Note: the PDK is modified. The flow below ran on ASAP7 with modified .lib files, in which the cells' delays, pin capacitances and power were randomly rescaled. The results are therefore not those of the original ASAP7. The other PDK files (.lef, .gds, wire RC) are unchanged.

File: src/rtl/pipe_arb_pkg.sv
// pipe_arb_pkg: shared defaults and lock-state type for the pipelined round-robin arbiter.
// Contents: DEFAULT_WIDTH, DEFAULT_N_REQ, DEFAULT_LATENCY, lock_state_t (IDLE, LOCKED).
package pipe_arb_pkg;
    localparam int DEFAULT_WIDTH   = 8;
    localparam int DEFAULT_N_REQ   = 4;
    localparam int DEFAULT_LATENCY = 1;
    typedef enum logic {IDLE, LOCKED} lock_state_t;
endpackage

File: src/rtl/pipe_rr_arbiter_if.sv
// pipe_rr_arbiter_if: requester, shared-datapath and response signals of the arbiter.
// Signals: req_valid/req_data/req_ready (requesters), dp_data/dp_result (shared datapath),
//          rsp_valid/rsp_id/rsp_data (responses), req_lock when PIPE_ARB_LOCK_EN is defined.
// Modports: master = requesters + datapath side, slave = the arbiter.
interface pipe_rr_arbiter_if
    import pipe_arb_pkg::*;
#(
    parameter int WIDTH = DEFAULT_WIDTH,
    parameter int N_REQ = DEFAULT_N_REQ
);
    localparam int IDW = $clog2(N_REQ);
    logic [N_REQ-1:0]       req_valid;
    logic [N_REQ*WIDTH-1:0] req_data;
    logic [N_REQ-1:0]       req_ready;
    logic [WIDTH-1:0]       dp_data;
    logic [WIDTH-1:0]       dp_result;
    logic                   rsp_valid;
    logic [IDW-1:0]         rsp_id;
    logic [WIDTH-1:0]       rsp_data;
`ifdef PIPE_ARB_LOCK_EN
    logic [N_REQ-1:0]       req_lock;
`endif
    modport master (
        output req_valid, req_data, dp_result,
        input  req_ready, dp_data, rsp_valid, rsp_id, rsp_data
`ifdef PIPE_ARB_LOCK_EN
        , output req_lock
`endif
    );
    modport slave (
        input  req_valid, req_data, dp_result,
        output req_ready, dp_data, rsp_valid, rsp_id, rsp_data
`ifdef PIPE_ARB_LOCK_EN
        , input req_lock
`endif
    );
endinterface

File: src/rtl/pipe_tag_delay.sv
// pipe_tag_delay: DEPTH-stage shift register for TW-bit tags, one entry per cycle.
// Ports: clk, rst (sync active-low, clears all stages), in (tag entering), out (tag DEPTH cycles later).
module pipe_tag_delay #(
    parameter int DEPTH = 1,
    parameter int TW    = 1
) (
    input  logic          clk,
    input  logic          rst,
    input  logic [TW-1:0] in,
    output logic [TW-1:0] out
);
    logic [TW-1:0] stage [DEPTH];
    always_ff @(posedge clk) begin
        if (!rst) begin
            for (int i = 0; i < DEPTH; i++) stage[i] <= '0;
        end else begin
            stage[0] <= in;
            for (int i = 1; i < DEPTH; i++) stage[i] <= stage[i-1];
        end
    end
    assign out = stage[DEPTH-1];
endmodule

File: src/rtl/pipe_rr_arbiter.sv
// pipe_rr_arbiter: round-robin arbiter feeding a fixed-latency shared datapath, returning tagged results.
// Ports: clk; rst (sync active-low); bus (pipe_rr_arbiter_if.slave): req_valid/req_data/req_ready,
//        dp_data/dp_result, rsp_valid/rsp_id/rsp_data.
// Macro PIPE_ARB_LOCK_EN: adds req_lock and an IDLE/LOCKED owner lock; default build is pure round-robin.
module pipe_rr_arbiter
    import pipe_arb_pkg::*;
#(
    parameter int WIDTH   = DEFAULT_WIDTH,
    parameter int N_REQ   = DEFAULT_N_REQ,
    parameter int LATENCY = DEFAULT_LATENCY
) (
    input logic              clk,
    input logic              rst,
    pipe_rr_arbiter_if.slave bus
);
    localparam int IDW = $clog2(N_REQ);
    logic [IDW-1:0] ptr, gid, idx;
    logic           found, xfer;
    logic [IDW:0]   tag_out;
`ifdef PIPE_ARB_LOCK_EN
    lock_state_t    state;
    logic [IDW-1:0] owner;
`endif
    function automatic logic [IDW-1:0] wrap_inc(input logic [IDW-1:0] k);
        return (k == IDW'(N_REQ - 1)) ? '0 : k + 1'b1;
    endfunction
    // Scan from ptr upward, wrapping; the first valid requester wins.
    always_comb begin
        found = 1'b0;
        gid   = '0;
        idx   = '0;
`ifdef PIPE_ARB_LOCK_EN
        if (state == LOCKED) begin
            found = bus.req_valid[owner];
            gid   = owner;
        end else begin
`else
        begin
`endif
            for (int i = 0; i < N_REQ; i++) begin
                idx = IDW'((int'(ptr) + i) % N_REQ);
                if (!found && bus.req_valid[idx]) begin
                    found = 1'b1;
                    gid   = idx;
                end
            end
        end
    end
    assign xfer          = found && rst;
    assign bus.req_ready = xfer ? N_REQ'(1) << gid : '0;
    assign bus.dp_data   = xfer ? bus.req_data[gid*WIDTH +: WIDTH] : '0;
    always_ff @(posedge clk) begin
        if (!rst) begin
            ptr   <= '0;
`ifdef PIPE_ARB_LOCK_EN
            state <= IDLE;
            owner <= '0;
`endif
        end else begin
`ifdef PIPE_ARB_LOCK_EN
            // ptr stays frozen while locked; release resumes just past the owner.
            if (state == LOCKED) begin
                if (!bus.req_valid[owner] || !bus.req_lock[owner]) begin
                    state <= IDLE;
                    ptr   <= wrap_inc(owner);
                end
            end else if (xfer) begin
                if (bus.req_lock[gid]) begin
                    state <= LOCKED;
                    owner <= gid;
                end else begin
                    ptr <= wrap_inc(gid);
                end
            end
`else
            if (xfer) ptr <= wrap_inc(gid);
`endif
        end
    end
    // Tags enter every cycle, bubbles included, so the result lines up with dp_result.
    pipe_tag_delay #(.DEPTH(LATENCY), .TW(IDW + 1)) u_tag (
        .clk (clk),
        .rst (rst),
        .in  ({xfer, gid}),
        .out (tag_out)
    );
    assign bus.rsp_valid = tag_out[IDW] && rst;
    assign bus.rsp_id    = bus.rsp_valid ? tag_out[IDW-1:0] : '0;
    assign bus.rsp_data  = bus.rsp_valid ? bus.dp_result : '0;
endmodule

File: src/flat_wrapper.sv
// flat-port wrapper written by rule: the top's interface ports become plain ports
module pipe_rr_arbiter_flat import pipe_arb_pkg::*;
#(
    parameter int WIDTH   = DEFAULT_WIDTH,
    parameter int N_REQ   = DEFAULT_N_REQ,
    parameter int LATENCY = DEFAULT_LATENCY
)
  (clk, rst, bus_req_valid, bus_req_data, bus_dp_result, bus_req_ready, bus_dp_data, bus_rsp_valid, bus_rsp_id, bus_rsp_data);
  pipe_rr_arbiter_if #(.WIDTH(WIDTH), .N_REQ(N_REQ)) bus_i ();
  input logic clk;
  input logic rst;
  input wire logic [$bits(bus_i.req_valid)-1:0] bus_req_valid;
  input wire logic [$bits(bus_i.req_data)-1:0] bus_req_data;
  input wire logic [$bits(bus_i.dp_result)-1:0] bus_dp_result;
  output wire logic [$bits(bus_i.req_ready)-1:0] bus_req_ready;
  output wire logic [$bits(bus_i.dp_data)-1:0] bus_dp_data;
  output wire logic [$bits(bus_i.rsp_valid)-1:0] bus_rsp_valid;
  output wire logic [$bits(bus_i.rsp_id)-1:0] bus_rsp_id;
  output wire logic [$bits(bus_i.rsp_data)-1:0] bus_rsp_data;
  assign bus_i.req_valid = bus_req_valid;
  assign bus_i.req_data = bus_req_data;
  assign bus_i.dp_result = bus_dp_result;
  assign bus_req_ready = bus_i.req_ready;
  assign bus_dp_data = bus_i.dp_data;
  assign bus_rsp_valid = bus_i.rsp_valid;
  assign bus_rsp_id = bus_i.rsp_id;
  assign bus_rsp_data = bus_i.rsp_data;
  pipe_rr_arbiter #(.WIDTH(WIDTH), .N_REQ(N_REQ), .LATENCY(LATENCY)) u_core (.clk(clk), .rst(rst), .bus(bus_i));
endmodule
File: config.mk
export PLATFORM = asap7
export DESIGN_NAME = pipe_rr_arbiter_flat
export DESIGN_NICKNAME = d
export VERILOG_FILES = /design/src/rtl/pipe_arb_pkg.sv /design/src/rtl/pipe_rr_arbiter_if.sv /design/src/rtl/pipe_tag_delay.sv /design/src/rtl/pipe_rr_arbiter.sv /design/src/flat_wrapper.sv
export SDC_FILE = /design/constraint.sdc
export NUM_CORES = 1
export LEC_CHECK = 0
export ABC_AREA = 1
export BUFFER_PORTS_ARGS = -buffer_cell BUFx4_ASAP7_75t_R
export CAP_MARGIN = 20
export CORE_MARGIN = 1.2
export CORE_UTILIZATION = 48
export CORNER = WC
export CTS_BUF_LIST = BUFx8_ASAP7_75t_R
export CTS_CLUSTER_DIAMETER = 10
export CTS_CLUSTER_SIZE = 40
export DETAILED_ROUTE_END_ITERATION = 10
export HOLD_SLACK_MARGIN = 3.0
export MAX_ROUTING_LAYER = M5
export PLACE_DENSITY = 0.9
export SYNTH_ARGS = -nofsm -noshare
export SYNTH_HDL_FRONTEND = slang
export SYNTH_SLANG_ARGS = --single-unit
export WC_NLDM_LIB_FILES = /design/modified/asap7sc7p5t_AO_RVT_SS_nldm_211120.lib /design/modified/asap7sc7p5t_INVBUF_RVT_SS_nldm_220122.lib /design/modified/asap7sc7p5t_OA_RVT_SS_nldm_211120.lib /design/modified/asap7sc7p5t_SIMPLE_RVT_SS_nldm_211120.lib /design/modified/asap7sc7p5t_SEQ_RVT_SS_nldm_220123.lib
File: constraint.sdc
# times in ps, capacitances in fF
create_clock -name clk -period 615 [get_ports clk]
set_clock_uncertainty 5 [all_clocks]
set_input_delay 92.25 -clock clk [delete_from_list [all_inputs] [get_ports clk]]
set_output_delay 92.25 -clock clk [all_outputs]
set_load 1 [all_outputs]
File: asap7_excerpts/config.mk
# Some lines of asap7/config.mk
# A value set with ?= is a default, which the design's own settings replace.
export DONT_USE_CELLS          = *x1p*_ASAP7* *xp*_ASAP7*
export DONT_USE_CELLS          += SDF* ICG*
export IO_PLACER_H             ?= M4
export IO_PLACER_V             ?= M5
export PLACE_DENSITY ?= 0.60
export MIN_ROUTING_LAYER       ?= M2
export MIN_CLK_ROUTING_LAYER   ?= M4
export MAX_ROUTING_LAYER       ?= M7
File: asap7_excerpts/tech.lef
# Some lines of asap7/lef/asap7_tech_1x_201209.lef
LAYER M1
  TYPE ROUTING ;
  DIRECTION VERTICAL ;
  PITCH 0.036 ;
  WIDTH 0.018 ;
END M1
LAYER M2
  TYPE ROUTING ;
  DIRECTION HORIZONTAL ;
  WIDTH 0.018 ;
  PITCH 0.045 0.036 ;
END M2
LAYER M3
  TYPE ROUTING ;
  DIRECTION VERTICAL ;
  PITCH 0.036 ;
  WIDTH 0.018 ;
END M3
LAYER M4
  TYPE ROUTING ;
  DIRECTION HORIZONTAL ;
  PITCH 0.048 ;
  WIDTH 0.024 ;
END M4
LAYER M5
  TYPE ROUTING ;
  DIRECTION VERTICAL ;
  PITCH 0.048 ;
  WIDTH 0.024 ;
END M5
LAYER M6
  TYPE ROUTING ;
  DIRECTION HORIZONTAL ;
  PITCH 0.064 ;
  WIDTH 0.032 ;
END M6
LAYER M7
  TYPE ROUTING ;
  DIRECTION VERTICAL ;
  PITCH 0.064 ;
  WIDTH 0.032 ;
  TYPE ROUTING ;
  DIRECTION VERTICAL ;
END M7
# Some lines of asap7/lef/asap7sc7p5t_28_R_1x_220121a.lef
SITE asap7sc7p5t
  CLASS CORE ;
  SIZE 0.054 BY 0.270 ;
END asap7sc7p5t
File: asap7_excerpts/setRC.tcl
# Some lines of asap7/setRC.tcl
# kohm/um and fF/um, for estimates until the routed wires are extracted.
set_layer_rc -layer M2 -resistance 4.62311E-02 -capacitance 1.84542E-01
set_layer_rc -layer M3 -resistance 3.63251E-02 -capacitance 1.53955E-01
set_layer_rc -layer M4 -resistance 2.03083E-02 -capacitance 1.89434E-01
set_layer_rc -layer M5 -resistance 1.93005E-02 -capacitance 1.71593E-01
set_layer_rc -layer M6 -resistance 1.18619E-02 -capacitance 1.76146E-01
set_layer_rc -layer M7 -resistance 1.25311E-02 -capacitance 1.47030E-01
set_wire_rc -signal -resistance 3.23151E-02 -capacitance 1.73323E-01
set_wire_rc -clock -resistance 5.13971E-02 -capacitance 1.44549E-01
File: asap7_excerpts/modified/cells.lib
/* modified .lib (not the original values) */
/* Excerpt of the modified library that the flow read. It holds, for a selection of cell families,
   the type with the most instances after synthesis of the first run. Some cells of the worst setup
   path after layout of the first run are included. Delay tables are given for some arcs of that
   path, cut to the rows and columns near its slews and loads. The other tables are samples, cut to
   their first index points. Units and nominal conditions, the same in each file, are given once.
   Everything else is left out. */
/* /design/modified/asap7sc7p5t_AO_RVT_SS_nldm_211120.lib (modified) */
library (asap7sc7p5t_AO_RVT_SS_nldm_211120) {
  delay_model : table_lookup;
  capacitive_load_unit (1,ff);
  leakage_power_unit : "1pW";
  time_unit : "1ps";
  voltage_unit : "1V";
  input_threshold_pct_fall : 50;
  input_threshold_pct_rise : 50;
  nom_voltage : 0.63;
  output_threshold_pct_fall : 50;
  output_threshold_pct_rise : 50;
  slew_lower_threshold_pct_fall : 10;
  slew_lower_threshold_pct_rise : 10;
  slew_upper_threshold_pct_fall : 90;
  slew_upper_threshold_pct_rise : 90;
  lu_table_template (delay_template_7x7_x1) {
    variable_1 : input_net_transition;
    variable_2 : total_output_net_capacitance;
  }
  cell (AOI21x1_ASAP7_75t_R) {
    area : 0.11664;
    leakage_power () {
      value : 1573.63;
    }
    pin (Y) {
      direction : output;
      function : "(!A1 * !B) + (!A2 * !B)";
      timing () {
        related_pin : "A2";
        timing_sense : negative_unate;
        timing_type : combinational;
        cell_rise (delay_template_7x7_x1) {
          index_1 ("10, 20, 40");
          index_2 ("0.72, 1.44, 2.88");
          values ( \
            "20.8054, 26.7229, 38.4765", \
            "24.0923, 30.0082, 41.8319", \
            "29.2379, 36.0924, 48.2798" \
          );
        }
      }
    }
    pin (A1) {
      direction : input;
      capacitance : 0.854443;
    }
    pin (A2) {
      direction : input;
      capacitance : 0.734842;
    }
    pin (B) {
      direction : input;
      capacitance : 0.88507;
    }
  }
}
/* /design/modified/asap7sc7p5t_INVBUF_RVT_SS_nldm_220122.lib (modified) */
library (asap7sc7p5t_INVBUF_RVT_SS_nldm_211120) {
  lu_table_template (delay_template_7x7_x1) {
    variable_1 : input_net_transition;
    variable_2 : total_output_net_capacitance;
  }
  cell (BUFx3_ASAP7_75t_R) {
    area : 0.08748;
    leakage_power () {
      value : 2008.48;
    }
    pin (Y) {
      direction : output;
      function : "A";
    }
    pin (A) {
      direction : input;
      capacitance : 0.476043;
    }
  }
  cell (BUFx6f_ASAP7_75t_R) {
    area : 0.1458;
    pin (Y) {
      direction : output;
      function : "A";
      timing () {
        related_pin : "A";
        timing_sense : positive_unate;
        timing_type : combinational;
        cell_rise (delay_template_7x7_x1) {
          index_1 ("10, 20, 40, 80");
          index_2 ("2.88, 5.76");
          values ( \
            "19.5188, 22.8703", \
            "22.6986, 25.9665", \
            "28.431, 31.6781", \
            "36.508, 39.9243" \
          );
        }
      }
    }
    pin (A) {
      direction : input;
      capacitance : 0.906584;
    }
  }
  cell (INVx11_ASAP7_75t_R) {
    area : 0.18954;
    pin (Y) {
      direction : output;
      function : "!A";
      timing () {
        related_pin : "A";
        timing_sense : negative_unate;
        timing_type : combinational;
        cell_rise (delay_template_7x7_x1) {
          index_1 ("20, 40, 80");
          index_2 ("5.76, 11.52");
          values ( \
            "14.9198, 19.4614", \
            "19.4949, 25.7562", \
            "25.2664, 34.0902" \
          );
        }
      }
    }
    pin (A) {
      direction : input;
      capacitance : 5.27814;
    }
  }
  cell (INVx1_ASAP7_75t_R) {
    area : 0.04374;
    leakage_power () {
      value : 381.865;
    }
    pin (Y) {
      direction : output;
      function : "!A";
    }
    pin (A) {
      direction : input;
      capacitance : 0.520889;
    }
  }
}
/* /design/modified/asap7sc7p5t_OA_RVT_SS_nldm_211120.lib (modified) */
library (asap7sc7p5t_OA_RVT_SS_nldm_211120) {
  lu_table_template (delay_template_7x7_x1) {
    variable_1 : input_net_transition;
    variable_2 : total_output_net_capacitance;
  }
  power_lut_template (power_template_7x7_x1) {
    variable_1 : input_transition_time;
    variable_2 : total_output_net_capacitance;
  }
  cell (OAI21x1_ASAP7_75t_R) {
    area : 0.11664;
    leakage_power () {
      value : 1030.97;
    }
    pin (Y) {
      direction : output;
      function : "(!A1 * !A2) + (!B)";
      timing () {
        related_pin : "A1";
        timing_sense : negative_unate;
        timing_type : combinational;
        cell_fall (delay_template_7x7_x1) {
          index_1 ("10, 20");
          index_2 ("0.72, 1.44");
          values ( \
            "15.7926, 20.0908", \
            "18.8833, 23.4757" \
          );
        }
      }
      internal_power () {
        related_pin : "B";
        when : "(!A1 * A2)";
        rise_power (power_template_7x7_x1) {
          index_1 ("5, 10");
          index_2 ("0.72, 1.44");
          values ( \
            "0.213457, 0.216127", \
            "0.209663, 0.212328" \
          );
        }
      }
    }
    pin (A1) {
      direction : input;
      capacitance : 0.740333;
    }
    pin (A2) {
      direction : input;
      capacitance : 0.629544;
    }
    pin (B) {
      direction : input;
      capacitance : 0.840643;
    }
  }
}
/* /design/modified/asap7sc7p5t_SIMPLE_RVT_SS_nldm_211120.lib (modified) */
library (asap7sc7p5t_SIMPLE_RVT_SS_nldm_211120) {
  lu_table_template (delay_template_7x7_x1) {
    variable_1 : input_net_transition;
    variable_2 : total_output_net_capacitance;
  }
  power_lut_template (power_template_7x7_x1) {
    variable_1 : input_transition_time;
    variable_2 : total_output_net_capacitance;
  }
  cell (AND2x4_ASAP7_75t_R) {
    area : 0.1458;
    pin (Y) {
      direction : output;
      function : "(A * B)";
      timing () {
        related_pin : "B";
        timing_sense : positive_unate;
        timing_type : combinational;
        cell_rise (delay_template_7x7_x1) {
          index_1 ("5, 10, 20, 40");
          index_2 ("2.88, 5.76");
          values ( \
            "18.5104, 22.3962", \
            "19.576, 23.455", \
            "21.8783, 25.7449", \
            "26.1293, 29.9883" \
          );
        }
      }
    }
    pin (A) {
      direction : input;
      capacitance : 0.886116;
    }
    pin (B) {
      direction : input;
      capacitance : 0.850832;
    }
  }
  cell (AND3x1_ASAP7_75t_R) {
    area : 0.08748;
    leakage_power () {
      value : 829.29;
    }
    pin (Y) {
      direction : output;
      function : "(A * B * C)";
      internal_power () {
        related_pin : "C";
        rise_power (power_template_7x7_x1) {
          index_1 ("5, 10, 20");
          index_2 ("0.72, 1.44");
          values ( \
            "0.0670399, 0.0695312", \
            "0.06544, 0.0678759", \
            "0.0632114, 0.0654931" \
          );
        }
      }
    }
    pin (A) {
      direction : input;
      capacitance : 0.510261;
    }
    pin (B) {
      direction : input;
      capacitance : 0.475354;
    }
    pin (C) {
      direction : input;
      capacitance : 0.474619;
    }
  }
  cell (NAND2x1_ASAP7_75t_R) {
    area : 0.08748;
    leakage_power () {
      value : 530.348;
    }
    pin (Y) {
      direction : output;
      function : "(!A) + (!B)";
    }
    pin (A) {
      direction : input;
      capacitance : 0.804662;
    }
    pin (B) {
      direction : input;
      capacitance : 0.804266;
    }
  }
  cell (NAND2x2_ASAP7_75t_R) {
    area : 0.1458;
    pin (Y) {
      direction : output;
      function : "(!A) + (!B)";
      timing () {
        related_pin : "A";
        timing_sense : negative_unate;
        timing_type : combinational;
        cell_rise (delay_template_7x7_x1) {
          index_1 ("20, 40");
          index_2 ("1.44, 2.88, 5.76");
          values ( \
            "22.7776, 28.186, 38.801", \
            "30.4091, 36.6452, 47.501" \
          );
        }
      }
    }
    pin (A) {
      direction : input;
      capacitance : 1.55836;
    }
    pin (B) {
      direction : input;
      capacitance : 1.66253;
    }
  }
  cell (NOR2x1_ASAP7_75t_R) {
    area : 0.08748;
    leakage_power () {
      value : 973.822;
    }
    pin (Y) {
      direction : output;
      function : "(!A * !B)";
      timing () {
        related_pin : "A";
        timing_sense : negative_unate;
        timing_type : combinational;
        cell_rise (delay_template_7x7_x1) {
          index_1 ("5, 10, 20");
          index_2 ("0.72, 1.44, 2.88");
          values ( \
            "16.3153, 21.7559, 32.5184", \
            "18.2249, 23.7058, 34.5125", \
            "21.5306, 27.0525, 37.925" \
          );
        }
      }
    }
    pin (A) {
      direction : input;
      capacitance : 0.874391;
    }
    pin (B) {
      direction : input;
      capacitance : 0.888758;
    }
  }
  cell (OR3x1_ASAP7_75t_R) {
    area : 0.08748;
    leakage_power () {
      value : 805.166;
    }
    pin (Y) {
      direction : output;
      function : "(A) + (B) + (C)";
      timing () {
        related_pin : "A";
        timing_sense : positive_unate;
        timing_type : combinational;
        cell_rise (delay_template_7x7_x1) {
          index_1 ("5, 10, 20");
          index_2 ("0.72, 1.44");
          values ( \
            "24.8335, 31.1247", \
            "27.0848, 33.407", \
            "31.5746, 37.8632" \
          );
        }
      }
    }
    pin (A) {
      direction : input;
      capacitance : 0.477786;
    }
    pin (B) {
      direction : input;
      capacitance : 0.444486;
    }
    pin (C) {
      direction : input;
      capacitance : 0.444939;
    }
  }
}
/* /design/modified/asap7sc7p5t_SEQ_RVT_SS_nldm_220123.lib (modified) */
library (asap7sc7p5t_SEQ_RVT_SS_nldm_220123) {
  lu_table_template (delay_template_7x7) {
    variable_1 : input_net_transition;
    variable_2 : total_output_net_capacitance;
  }
  power_lut_template (passive_power_template_7x1) {
    variable_1 : input_transition_time;
  }
  cell (DFFHQNx1_ASAP7_75t_R) {
    area : 0.2916;
    leakage_power () {
      value : 1731.53;
    }
    pin (QN) {
      direction : output;
      function : "IQN";
      timing () {
        related_pin : "CLK";
        timing_sense : non_unate;
        timing_type : rising_edge;
        cell_fall (delay_template_7x7) {
          index_1 ("10, 20");
          index_2 ("1.44, 2.88");
          values ( \
            "72.7353, 84.779", \
            "76.0646, 88.0996" \
          );
        }
      }
    }
    pin (CLK) {
      direction : input;
      capacitance : 0.428772;
      internal_power () {
        when : "(!D * !QN)";
        fall_power (passive_power_template_7x1) {
          index_1 ("5, 10");
          values ( \
            "0.505458, 0.503103" \
          );
        }
      }
    }
    pin (D) {
      direction : input;
      capacitance : 0.503737;
    }
    ff (IQN,IQNN) {
      clocked_on : "CLK";
      next_state : "!D";
    }
  }
}
# results with the modified .lib
Cells and area after synthesis of the first run, for the excerpt's cell types
{ "synth_cells_by_type": {"columns": ["lib_cell", "n", "area_um2"], "rows": [
  ["AND3x1", 47, 4.112],
  ["OAI21x1", 21, 2.449],
  ["NAND2x1", 15, 1.312],
  ["AOI21x1", 9, 1.050],
  ["AND2x4", 7, 1.021],
  ["INVx1", 6, 0.262],
  ["DFFHQNx1", 5, 1.458],
  ["NAND2x2", 4, 0.583],
  ["BUFx3", 4, 0.350],
  ["NOR2x1", 4, 0.350],
  ["BUFx6f", 2, 0.292],
  ["INVx11", 1, 0.190],
  ["OR3x1", 1, 0.087],
  ["other types (10)", 30, 2.931],
  ["total", 156, 16.446]
]} }

Cell delays on the worst setup path of the routed design of the first run
Loads are pin plus wire capacitance. Wire resistance can move a delay away from a plain table lookup.
{ "layout_path_start": {"kind": "reg-to-output", "launch_clk_at_ps": 49.6} }
{ "layout_arcs": {"columns": ["lib_cell", "arc", "edges", "input_wire_delay_ps", "in_slew_ps", "fanout", "load_cap_fF", "cell_delay_ps", "out_arrival_ps"], "rows": [
  ["DFFHQNx1", "CLK->QN", "rise->fall", 0.0, 12.4, 4, 2.64, 83.5, 133.1],
  ["BUFx3", "A->Y", "fall->fall", 0.2, 48.8, 7, 9.73, 47.8, 181.0],
  ["INVx11", "A->Y", "fall->rise", 1.0, 36.8, 8, 8.40, 21.2, 203.3],
  ["NAND2x2", "B->Y", "rise->fall", 0.4, 25.5, 2, 1.91, 18.3, 222.0],
  ["AND2x4", "B->Y", "fall->fall", 0.1, 19.6, 3, 2.53, 21.8, 243.9],
  ["NAND2x1", "A->Y", "fall->rise", 0.2, 9.8, 2, 1.13, 21.9, 266.0],
  ["AND2x2", "A->Y", "rise->rise", 0.0, 29.3, 2, 1.83, 24.9, 291.0],
  ["AND2x4", "B->Y", "rise->rise", 0.2, 14.7, 3, 3.21, 21.0, 312.1],
  ["INVx2", "A->Y", "rise->fall", 0.4, 13.4, 2, 3.63, 17.6, 330.2],
  ["NAND2x2", "A->Y", "fall->rise", 0.5, 24.2, 2, 2.09, 26.8, 357.5],
  ["BUFx6f", "A->Y", "rise->rise", 0.2, 31.6, 9, 5.43, 28.6, 386.3],
  ["AND3x1", "C->Y", "rise->rise", 0.7, 17.4, 1, 0.87, 26.3, 413.3],
  ["OAI21x1", "A1->Y", "rise->fall", 0.1, 15.7, 1, 1.01, 19.3, 432.7],
  ["AOI21x1", "A2->Y", "fall->rise", 0.1, 32.4, 1, 0.79, 27.9, 460.7],
  ["BUFx4", "A->Y", "rise->rise", 0.1, 41.1, 1, 1.21, 37.8, 498.7]
]} }
{ "layout_path_end": {"t_arrival_ps": 498.8, "required_time_ps": 517.8, "slack_ps": 18.9} }

# results with the modified .lib
==> results.yml, run 1 <==
floorplanning:
  io_pins: 69
  die_height_um: 8.25
  chipWidth_um: 8.25
  die-area_um2: 68.1
  core_um2: 32.8
  num_rows: 21
  start_util: 0.502
worst_setup_path:
  crit_buf_inv: 5
  cpPeakStageDelay_ps: 83
  path_cells: "BUFx3 -> INVx11 -> NAND2x2 -> AND2x4 -> NAND2x1 -> AND2x2 -> AND2x4 -> INVx2 -> NAND2x2 -> BUFx6f -> AND3x1 -> OAI21x1 -> AOI21x1 -> BUFx4"
  critPathSlowestCell: "DFFHQNx1"
  cp_top_family: "simple AND/OR/NAND/NOR gates"
  path_class: "reg2out"
  crit_arrival_ps: 499
  worstPathMaxFanout: 9
  cp_data_required_time_ps: 518
  critPathCaptureType: "output pin"
  worst_setup_path_start_kind: "flop"
detailed_routing:
  m2_length_um: 155
  route.detailed.drc: 0
  ant_nets: 0
  wl_per_cell_um: 1.65
  first_pass_iters: 4
  dr_wl_m3_um: 204
  drt-initial-drc-count: 40
  routed_wl_um: 443
  wl_m4_um: 46
  via_count: 1613
  vias_per_cell: 6.02
yosys:
  synthesis.instances: 156
  synth-simple-area-share: 0.568
  synth_comb_area_leader: "simple AND/OR/NAND/NOR gates"
  ys_types: 23
  synth-xor-area-share: 0
  synth-seq-cells: 5
  synthAdderAreaFrac: 0
  synth_compound_area_frac: 0.218
  postSynthAreaPerCell_um2: 0.105
  synth_warnings: 1
  synth_area_um2: 16.4
  ys_seq_area_frac: 0.0887
  syn_nets: 202
finish:
  fin_util: 0.764
  area_growth_syn_to_layout_pct: 52.1
  fill_cells: 172
  drive_gt1_frac: 0.509
  layout_commonest_cell: "BUFx4"
  final_nets: 273
  antenna_cells: 0
  final_cell_mix: "BUFx4, AND3x1, OAI21x1, AND2x2, NAND2x1"
clock_tree:
  cts.sinks: 5
  clk_pin_slew_ps: 12
  cts_made_buffers: 3
  clock_path_buffers: 2
  ctsHoldBuffers: 0
  cts_tree: "done"
  htreeDepth: 1
  cts-root-buf: "BUFx8"
  clock_latency_ps: 50
job:
  max_cap_viol_count: 0
sta:
  slew_violations: 0
  worstMarginPinSlew_ps: 108
  finalHoldViolCount: 0
  maxSlewHeadroom: 0.664
  max_freq_mhz: 1680
  setup-violations-final: 0
  fin_crit_sh: 0.969
  min_period_ps: 596
place:
  place_hpwl_um: 382
  portBuffers: 68
  gp_congestion: 0.563
power_and_ir_drop:
  ir_drop_uv: 7290
  cellPowerDensity_nw_per_um2: 8910
  finalPower_uw: 223
  p_leak_nw: 225
min_path:
  worstHoldPathType: "in2reg"
grt:
  grt_pass1_vias: 1570
  grt_pass1_wl_um: 718
  grt_overflow_total: 0
  gr-usage-all-layers: 0.106
  grt_max_degree: 18
outcome:
  status: "finished, final reports clean"
## power by group
part	switching [mW]	leakage (nW)	internal, mW
Sequential	0.00268	8.11	0.0148
Combinational	0.0985	209	0.0933
Clock	0.00348	7.22	0.0100
Total	0.105	225	0.118
## state kept, by name, indices dropped and copies added, names as in the netlist
| name | flops |
|---|---|
| u_core.ptr | 2 |
| u_core.u_tag.stage | 3 |
## Yosys cell counts (all sizes together)
library cell  count  area [um2]
AND3             47        4.11
AND2             22        2.33
OAI21            21        2.45
NAND2            19        1.90
BUF              13        1.43
INV              10       0.627
AOI21             9        1.05
NOR2              6       0.642
DFFHQN            5        1.46
AND5              1       0.117
AO21              1      0.0875
NOR3              1       0.160
OR3               1      0.0875
## through the flow
stage	setup TNS, ps	std cells	area [um2]	setup WS, ps	hold WS, ps
floorplan	0	156	16.4	134	125
global placement	0	258	23.7	62.8	136
detailed placement	0	258	23.7	50.0	137
CTS	0	264	24.6	5.17	84.7
global route	-1.43	268	25.0	-1.43	86.5
finish	0	268	25.0	18.9	85.0
## cell families after synthesis
group,count (synthesis)
buf+inv,23
flops,5
simple gates,97
compound gates,31
## worst paths after layout
| kind | startpoint | to | slack, ps | cells past startpoint |
|---|---|---|---|---|
| worst min register to register | u_core.ptr[1]$_SDFFE_PN0P_ | u_core.ptr[1]$_SDFFE_PN0P_ | 152 | 3 |
| worst max register to register | u_core.ptr[0]$_SDFFE_PN0P_ | u_core.ptr[1]$_SDFFE_PN0P_ | 185 | 13 |
| worst min-delay path | rst | u_core.u_tag.stage[0][0]$_SDFF_PN0_ | 85 | 2 |
| worst max-delay path | u_core.ptr[0]$_SDFFE_PN0P_ | bus_dp_data[3] | 19 | 14 |
## worst reg2reg max path: cells and delay by family (launching register included)
family / cells / stage delay, ps
buf+inv: 4 / 116
flops: 1 / 83
simple gates: 9 / 216
## routing by layer
| layer | up-vias | track usage | part of all wire |
|---|---|---|---|
| M6 | 0 | - | 0 |
| M3 | 122 | 0.160 | 0.46 |
| M5 | 0 | 0.0348 | 0.084 |
| M7 | - | - | 0 |
| M1 | 667 | - | - |
| M2 | 784 | 0.172 | 0.35 |
| M4 | 40 | 0.0280 | 0.10 |
## timing repair
action,in CTS,in global routing
pin swaps,1,1
gates resized for setup,1,0
setup buffers,2,4
endpoints found under the setup margin,5,8
## final cells by class
class                           count  area [um2]  share of cell area
Timing Repair Buffer               79        8.19               0.328
Sequential cell                     5        1.46              0.0583
Multi-Input combinational cell    128        12.9               0.517
Clock inverter                      1      0.0437             0.00175
Clock buffer                        3       0.525              0.0210
Tap cell                           42        1.22              0.0490
Inverter                           10       0.642              0.0256
No activity file was read; power rests on OpenSTA's default activity.
==> inputs of run 2 (changes only) <==
- ABC_AREA: 1 -> unset
- CORE_UTILIZATION: 48 -> 43
# results with the modified .lib
==> results.yml, run 2 <==
outcome:
  status: "finished, final reports clean"
yosys:
  ys_seq_area_frac: 0.129
  synth_comb_area_leader: "simple AND/OR/NAND/NOR gates"
  synth_compound_area_frac: 0.307
  syn_nets: 154
  async_flop_share: 0
  netlist.top_cell.by_area: "AND3x1"
  yosysMostFrequentCell: "AND3x1"
  synth_top_area_frac: 0.155
  yosys-top-cells-count: "AND3x1, AND2x2, BUFx2, AO221x1, INVx1"
  synthAdderAreaFrac: 0
  postSynthAreaPerCell_um2: 0.104
  synth-simple-area-share: 0.395
  synth-xor-area-share: 0
  synthesis.instances: 108
  synth-seq-cells: 5
  synth_warnings: 1
  ys_types: 21
  synth_area_um2: 11.3
  ys.flop_type: "DFFHQNx1"
  synth_area_leaders: "AND3x1, DFFHQNx1, AO221x1"
worst_setup_path:
  worst_setup_path_start_kind: "flop"
  cp_data_required_time_ps: 518
  reg2reg_slack_ps: 247
  cpPeakStageDelay_ps: 83
  worst_path_most_repeated_cell: "AO221x1"
  critPathSlowestCell: "DFFHQNx1"
  cp_top_family: "compound AO/OA/AOI/OAI gates"
  rr_worst_depth: 6
  crit_arrival_ps: 476
  critPathCaptureType: "output pin"
  crit_buf_inv: 3
  cp.depth: 7
  worstPathMaxFanout: 18
  path_class: "reg2out"
  path_cells: "INVx2 -> AO21x1 -> AO221x1 -> BUFx3 -> AO22x1 -> AO221x1 -> BUFx4"
finish:
  multiInputGateArea_um2: 7.93
  stdcell_count: 203
  reg.largest.list: "u_core.u_tag.stage (3), u_core.ptr (2)"
  antenna_cells: 0
  seq_area_um2: 1.46
  drive_gt1_frac: 0.581
  area_growth_syn_to_layout_pct: 66.7
  final_nets: 214
  layout_commonest_cell: "BUFx4"
  largest_reg_flops: 3
  fill_cells: 151
  design_area_um2: 18.8
  regMostFlops: "u_core.u_tag.stage"
  final_cell_mix: "BUFx4, AND3x1, AND2x2, INVx1, AO221x1"
place:
  portBuffers: 68
  gp_congestion: 0.533
  place_inst: 199
  post_dp_cell_area_um2: 18.2
  place_ws_ps: 73.8
  place_hpwl_um: 298
sta:
  finalHoldViolCount: 0
  whs_ps: 106
  max_freq_mhz: 1750
  layout_setup_ws_ps: 42.1
  tns_ps: 0
  rsz0062_at_grt: "no"
  slew_violations: 0
  min_period_ps: 573
  worstMarginPinSlew_ps: 113
  maxSlewHeadroom: 0.648
  fin_crit_sh: 0.932
  setup-violations-final: 0
power_and_ir_drop:
  p_seq_frac: 0.204
  power_switching_uw: 15.1
  p_int_uw: 36.2
  switching_share: 0.294
  power_frac_comb: 0.541
  cellPowerDensity_nw_per_um2: 2740
  power_frac_clock: 0.255
  p_leak_nw: 177
  ir_drop_uv: 1460
min_path:
  min_path_cells: 2
  worstHoldPathType: "in2reg"
floorplanning:
  io_pins: 69
  core_um2: 24.7
  die_height_um: 7.52
  num_rows: 18
  chipWidth_um: 7.52
  start_util: 0.457
  die-area_um2: 56.6
detailed_routing:
  vias_per_cell: 6.19
  dr_wl_m3_um: 158
  ant_nets: 0
  m2_length_um: 96
  wl_m4_um: 29
  drt-initial-drc-count: 18
  first_pass_iters: 2
  top_layer: "M5"
  via_count: 1257
  wl_per_cell_um: 1.70
  routed_wl_um: 345
  route.detailed.drc: 0
grt:
  grt_pass1_vias: 1292
  grt_max_degree: 19
  gr-usage-all-layers: 0.0981
  grt_pass1_wl_um: 564
  grt_overflow_total: 0
clock_tree:
  cts_setup_buffers: 0
  cts_tree: "done"
  clock_path_buffers: 2
  cts_made_buffers: 3
  cts_resized: 0
  htreeDepth: 1
  cts.sinks: 5
  clk_pin_slew_ps: 12
  clock_latency_ps: 49
  cts-root-buf: "BUFx8"
  ctsHoldBuffers: 0
job:
  max_cap_viol_count: 0
==> run 2: changes by cell type in the layout (fill, tap and decap cells not counted), sizes merged, moves of 9 or more <==
cell   previous run  this run
AND3             47        20
NAND2            19         0
OAI21            21         0
AOI21             9         0
AO221             0         9
==> run 2: worst register-to-register path: cells and delay by family, from the launching register on <==
kind	cells	stage delay (ps)
AOI/OAI and AO/OA	3	181
buffers and inverters	2	62
DFF	1	83
and+or+nand+nor	1	18
==> run 2: path summary, 6_finish.rpt <==
path / startpoint / endpoint
setup / recovery: u_core.ptr[1]$_SDFFE_PN0P_ / bus_dp_data[7]
hold / removal: rst / u_core.u_tag.stage[0][2]$_SDFF_PN0_
setup reg to reg: u_core.ptr[1]$_SDFFE_PN0P_ / u_core.ptr[1]$_SDFFE_PN0P_
hold reg to reg: u_core.ptr[0]$_SDFFE_PN0P_ / u_core.ptr[0]$_SDFFE_PN0P_
==> run 2: stage by stage <==
stage,total power [mW],utilization
floorplan,0.0297,-
global placement,0.0381,0.739
detailed placement,0.0386,0.739
CTS,0.0518,0.762
global route,0.0539,0.762
finish,0.0515,0.762
==> run 2: power by group through the flow <==
| stage | clock [mW] | sequential, mW | combinational [mW] |
|---|---|---|---|
| 2_1_floorplan | 0 | 0.0106 | 0.0191 |
| 3_3_place_gp | 0 | 0.0106 | 0.0275 |
| 3_5_place_dp | 0 | 0.0107 | 0.0279 |
| 4_1_cts | 0.0133 | 0.0105 | 0.0280 |
| 5_1_grt | 0.0136 | 0.0106 | 0.0297 |
| 6_report | 0.0132 | 0.0105 | 0.0279 |
==> run 2: routing by layer <==
layer,vias up,GRT usage
M3,86,0.148
M6,0,-
M2,604,0.122
M5,0,0.0728
M1,512,-
M7,-,-
M4,55,0.0309
==> run 2: layout make-up <==
| class | count | area share |
|---|---|---|
| multi-input cells | 75 | 0.422 |
| repair buffers | 72 | 0.388 |
| flip-flops and latches | 5 | 0.0775 |
| well taps | 36 | 0.0558 |
| clock buffers | 3 | 0.0279 |
| inverters | 11 | 0.0271 |
| clock inverters | 1 | 0.00233 |
==> run 2: cell families after synthesis <==
kind of cell / after synthesis
and+or+nand+nor: 48
DFF: 5
AOI/OAI and AO/OA: 27
buffers and inverters: 28
==> inputs of run 3 (changes only) <==
- PLACE_DENSITY: 0.9 -> 0.95
- SETUP_SLACK_MARGIN: unset -> 5.0
# results with the modified .lib
==> results.yml, run 3 (same netlist as run 2, synthesis figures left out) <==
outcome:
  status: "finished, final reports clean"
grt:
  gr-usage-all-layers: 0.0971
  grt_pass1_vias: 1222
  grt_pass1_wl_um: 550
  grt_max_degree: 19
  grt_overflow_total: 0
detailed_routing:
  routed_wl_um: 342
  drt-initial-drc-count: 47
  first_pass_iters: 2
  route.detailed.drc: 0
  ant_nets: 0
  dr_wl_m3_um: 145
  wl_per_cell_um: 1.69
  wl_m4_um: 40
  via_count: 1261
  vias_per_cell: 6.24
  m2_length_um: 117
sta:
  finalHoldViolCount: 0
  max_freq_mhz: 1710
  rsz0062_at_grt: "no"
  fin_crit_sh: 0.953
  maxSlewHeadroom: 0.572
  whs_ps: 104
  worstMarginPinSlew_ps: 137
  setup-violations-final: 0
  tns_ps: 0
  min_period_ps: 586
  slew_violations: 0
clock_tree:
  cts.sinks: 5
  ctsHoldBuffers: 0
  clock_latency_ps: 49
  htreeDepth: 1
  cts_resized: 0
  clk_pin_slew_ps: 12
  clock_path_buffers: 2
  cts_tree: "done"
  cts_setup_buffers: 0
  cts_made_buffers: 3
  cts-root-buf: "BUFx8"
floorplanning:
  chipWidth_um: 7.52
  core_um2: 24.7
  io_pins: 69
  start_util: 0.457
  num_rows: 18
  die_height_um: 7.52
  die-area_um2: 56.6
finish:
  area_growth_syn_to_layout_pct: 66.4
  fill_cells: 148
  drive_gt1_frac: 0.578
  largest_reg_flops: 3
  antenna_cells: 0
  multiInputGateArea_um2: 7.93
  stdcell_count: 202
  final_cell_mix: "BUFx4, AND3x1, AND2x2, INVx1, AO221x1"
  reg.largest.list: "u_core.u_tag.stage (3), u_core.ptr (2)"
  fin_util: 0.761
  regMostFlops: "u_core.u_tag.stage"
  seq_area_um2: 1.46
  layout_commonest_cell: "BUFx4"
  final_nets: 213
worst_setup_path:
  worst_setup_path_start_kind: "flop"
  path_cells: "INVx2 -> AO21x1 -> AO221x1 -> AO22x1 -> AO221x1 -> BUFx4"
  worst_path_most_repeated_cell: "AO221x1"
  critPathSlowestCell: "AO221x1"
  path_class: "reg2out"
  critPathCaptureType: "output pin"
  crit_arrival_ps: 489
  cp_data_required_time_ps: 518
  worstPathMaxFanout: 13
  reg2reg_slack_ps: 190
  cpPeakStageDelay_ps: 104
power_and_ir_drop:
  power_frac_clock: 0.258
  cellPowerDensity_nw_per_um2: 2760
  power_frac_comb: 0.539
  p_seq_frac: 0.203
  ir_drop_uv: 1230
  p_leak_nw: 177
  power_switching_uw: 15.4
  switching_share: 0.298
  p_int_uw: 36.2
place:
  gp_congestion: 0.524
  place_inst: 198
  place_hpwl_um: 302
  portBuffers: 68
job:
  max_cap_viol_count: 0
min_path:
  worstHoldPathType: "in2reg"
==> run 3: cell types whose count changed in the layout (fill, tap and decap cells not counted) <==
cell	delta
BUFx3	-2
BUFx6f	+1
==> run 3: layout make-up <==
cell class | count | share of cell area
timing repair buffer | 71 | 0.387
inverter | 11 | 0.0272
clock buffer | 3 | 0.0280
sequential | 5 | 0.0776
tap | 36 | 0.0559
multi-input combinational | 75 | 0.422
clock inverter | 1 | 0.00233
==> run 3: path summary, 6_finish.rpt <==
check,from,endpoint,cells past startpoint
worst max-delay path,u_core.ptr[1]$_SDFFE_PN0P_,bus_dp_data[5],6
worst min-delay path,rst,u_core.u_tag.stage[0][2]$_SDFF_PN0_,2
worst max register to register,u_core.ptr[1]$_SDFFE_PN0P_,u_core.ptr[1]$_SDFFE_PN0P_,6
worst min register to register,u_core.ptr[0]$_SDFFE_PN0P_,u_core.ptr[0]$_SDFFE_PN0P_,2
==> run 3: metrics by stage <==
step	cell area [um2]	setup slack [ps]	power (mW)
final	18.8	28.9	0.0519
after global routing	18.8	13.4	0.0542
after CTS	18.8	31.8	0.0521
after detailed placement	18.2	59.2	0.0387
after global placement	18.2	65.1	0.0382
after floorplan	11.3	130	0.0297
==> run 3: power by group through the flow <==
| stage | registers (mW) | logic (mW) | clock network, mW |
|---|---|---|---|
| 5_1_grt | 0.0106 | 0.0295 | 0.0141 |
| 4_1_cts | 0.0105 | 0.0280 | 0.0135 |
| 2_1_floorplan | 0.0106 | 0.0191 | 0 |
| 3_5_place_dp | 0.0107 | 0.0280 | 0 |
| 3_3_place_gp | 0.0106 | 0.0276 | 0 |
| 6_report | 0.0105 | 0.0279 | 0.0134 |
==> run 3: per-layer routing <==
metal,GRT usage,part of all wire
M7,-,0
M6,-,0
M5,0.0500,0.11
M4,0.0366,0.12
M3,0.137,0.42
M2,0.145,0.34
==> run 3: critical path, delay by kind of cell, from the launching register on <==
| kind | cells | cell delay, ps |
|---|---|---|
| compound gates | 4 | 289 |
| buf+inv | 2 | 66 |
| flops | 1 | 83 |
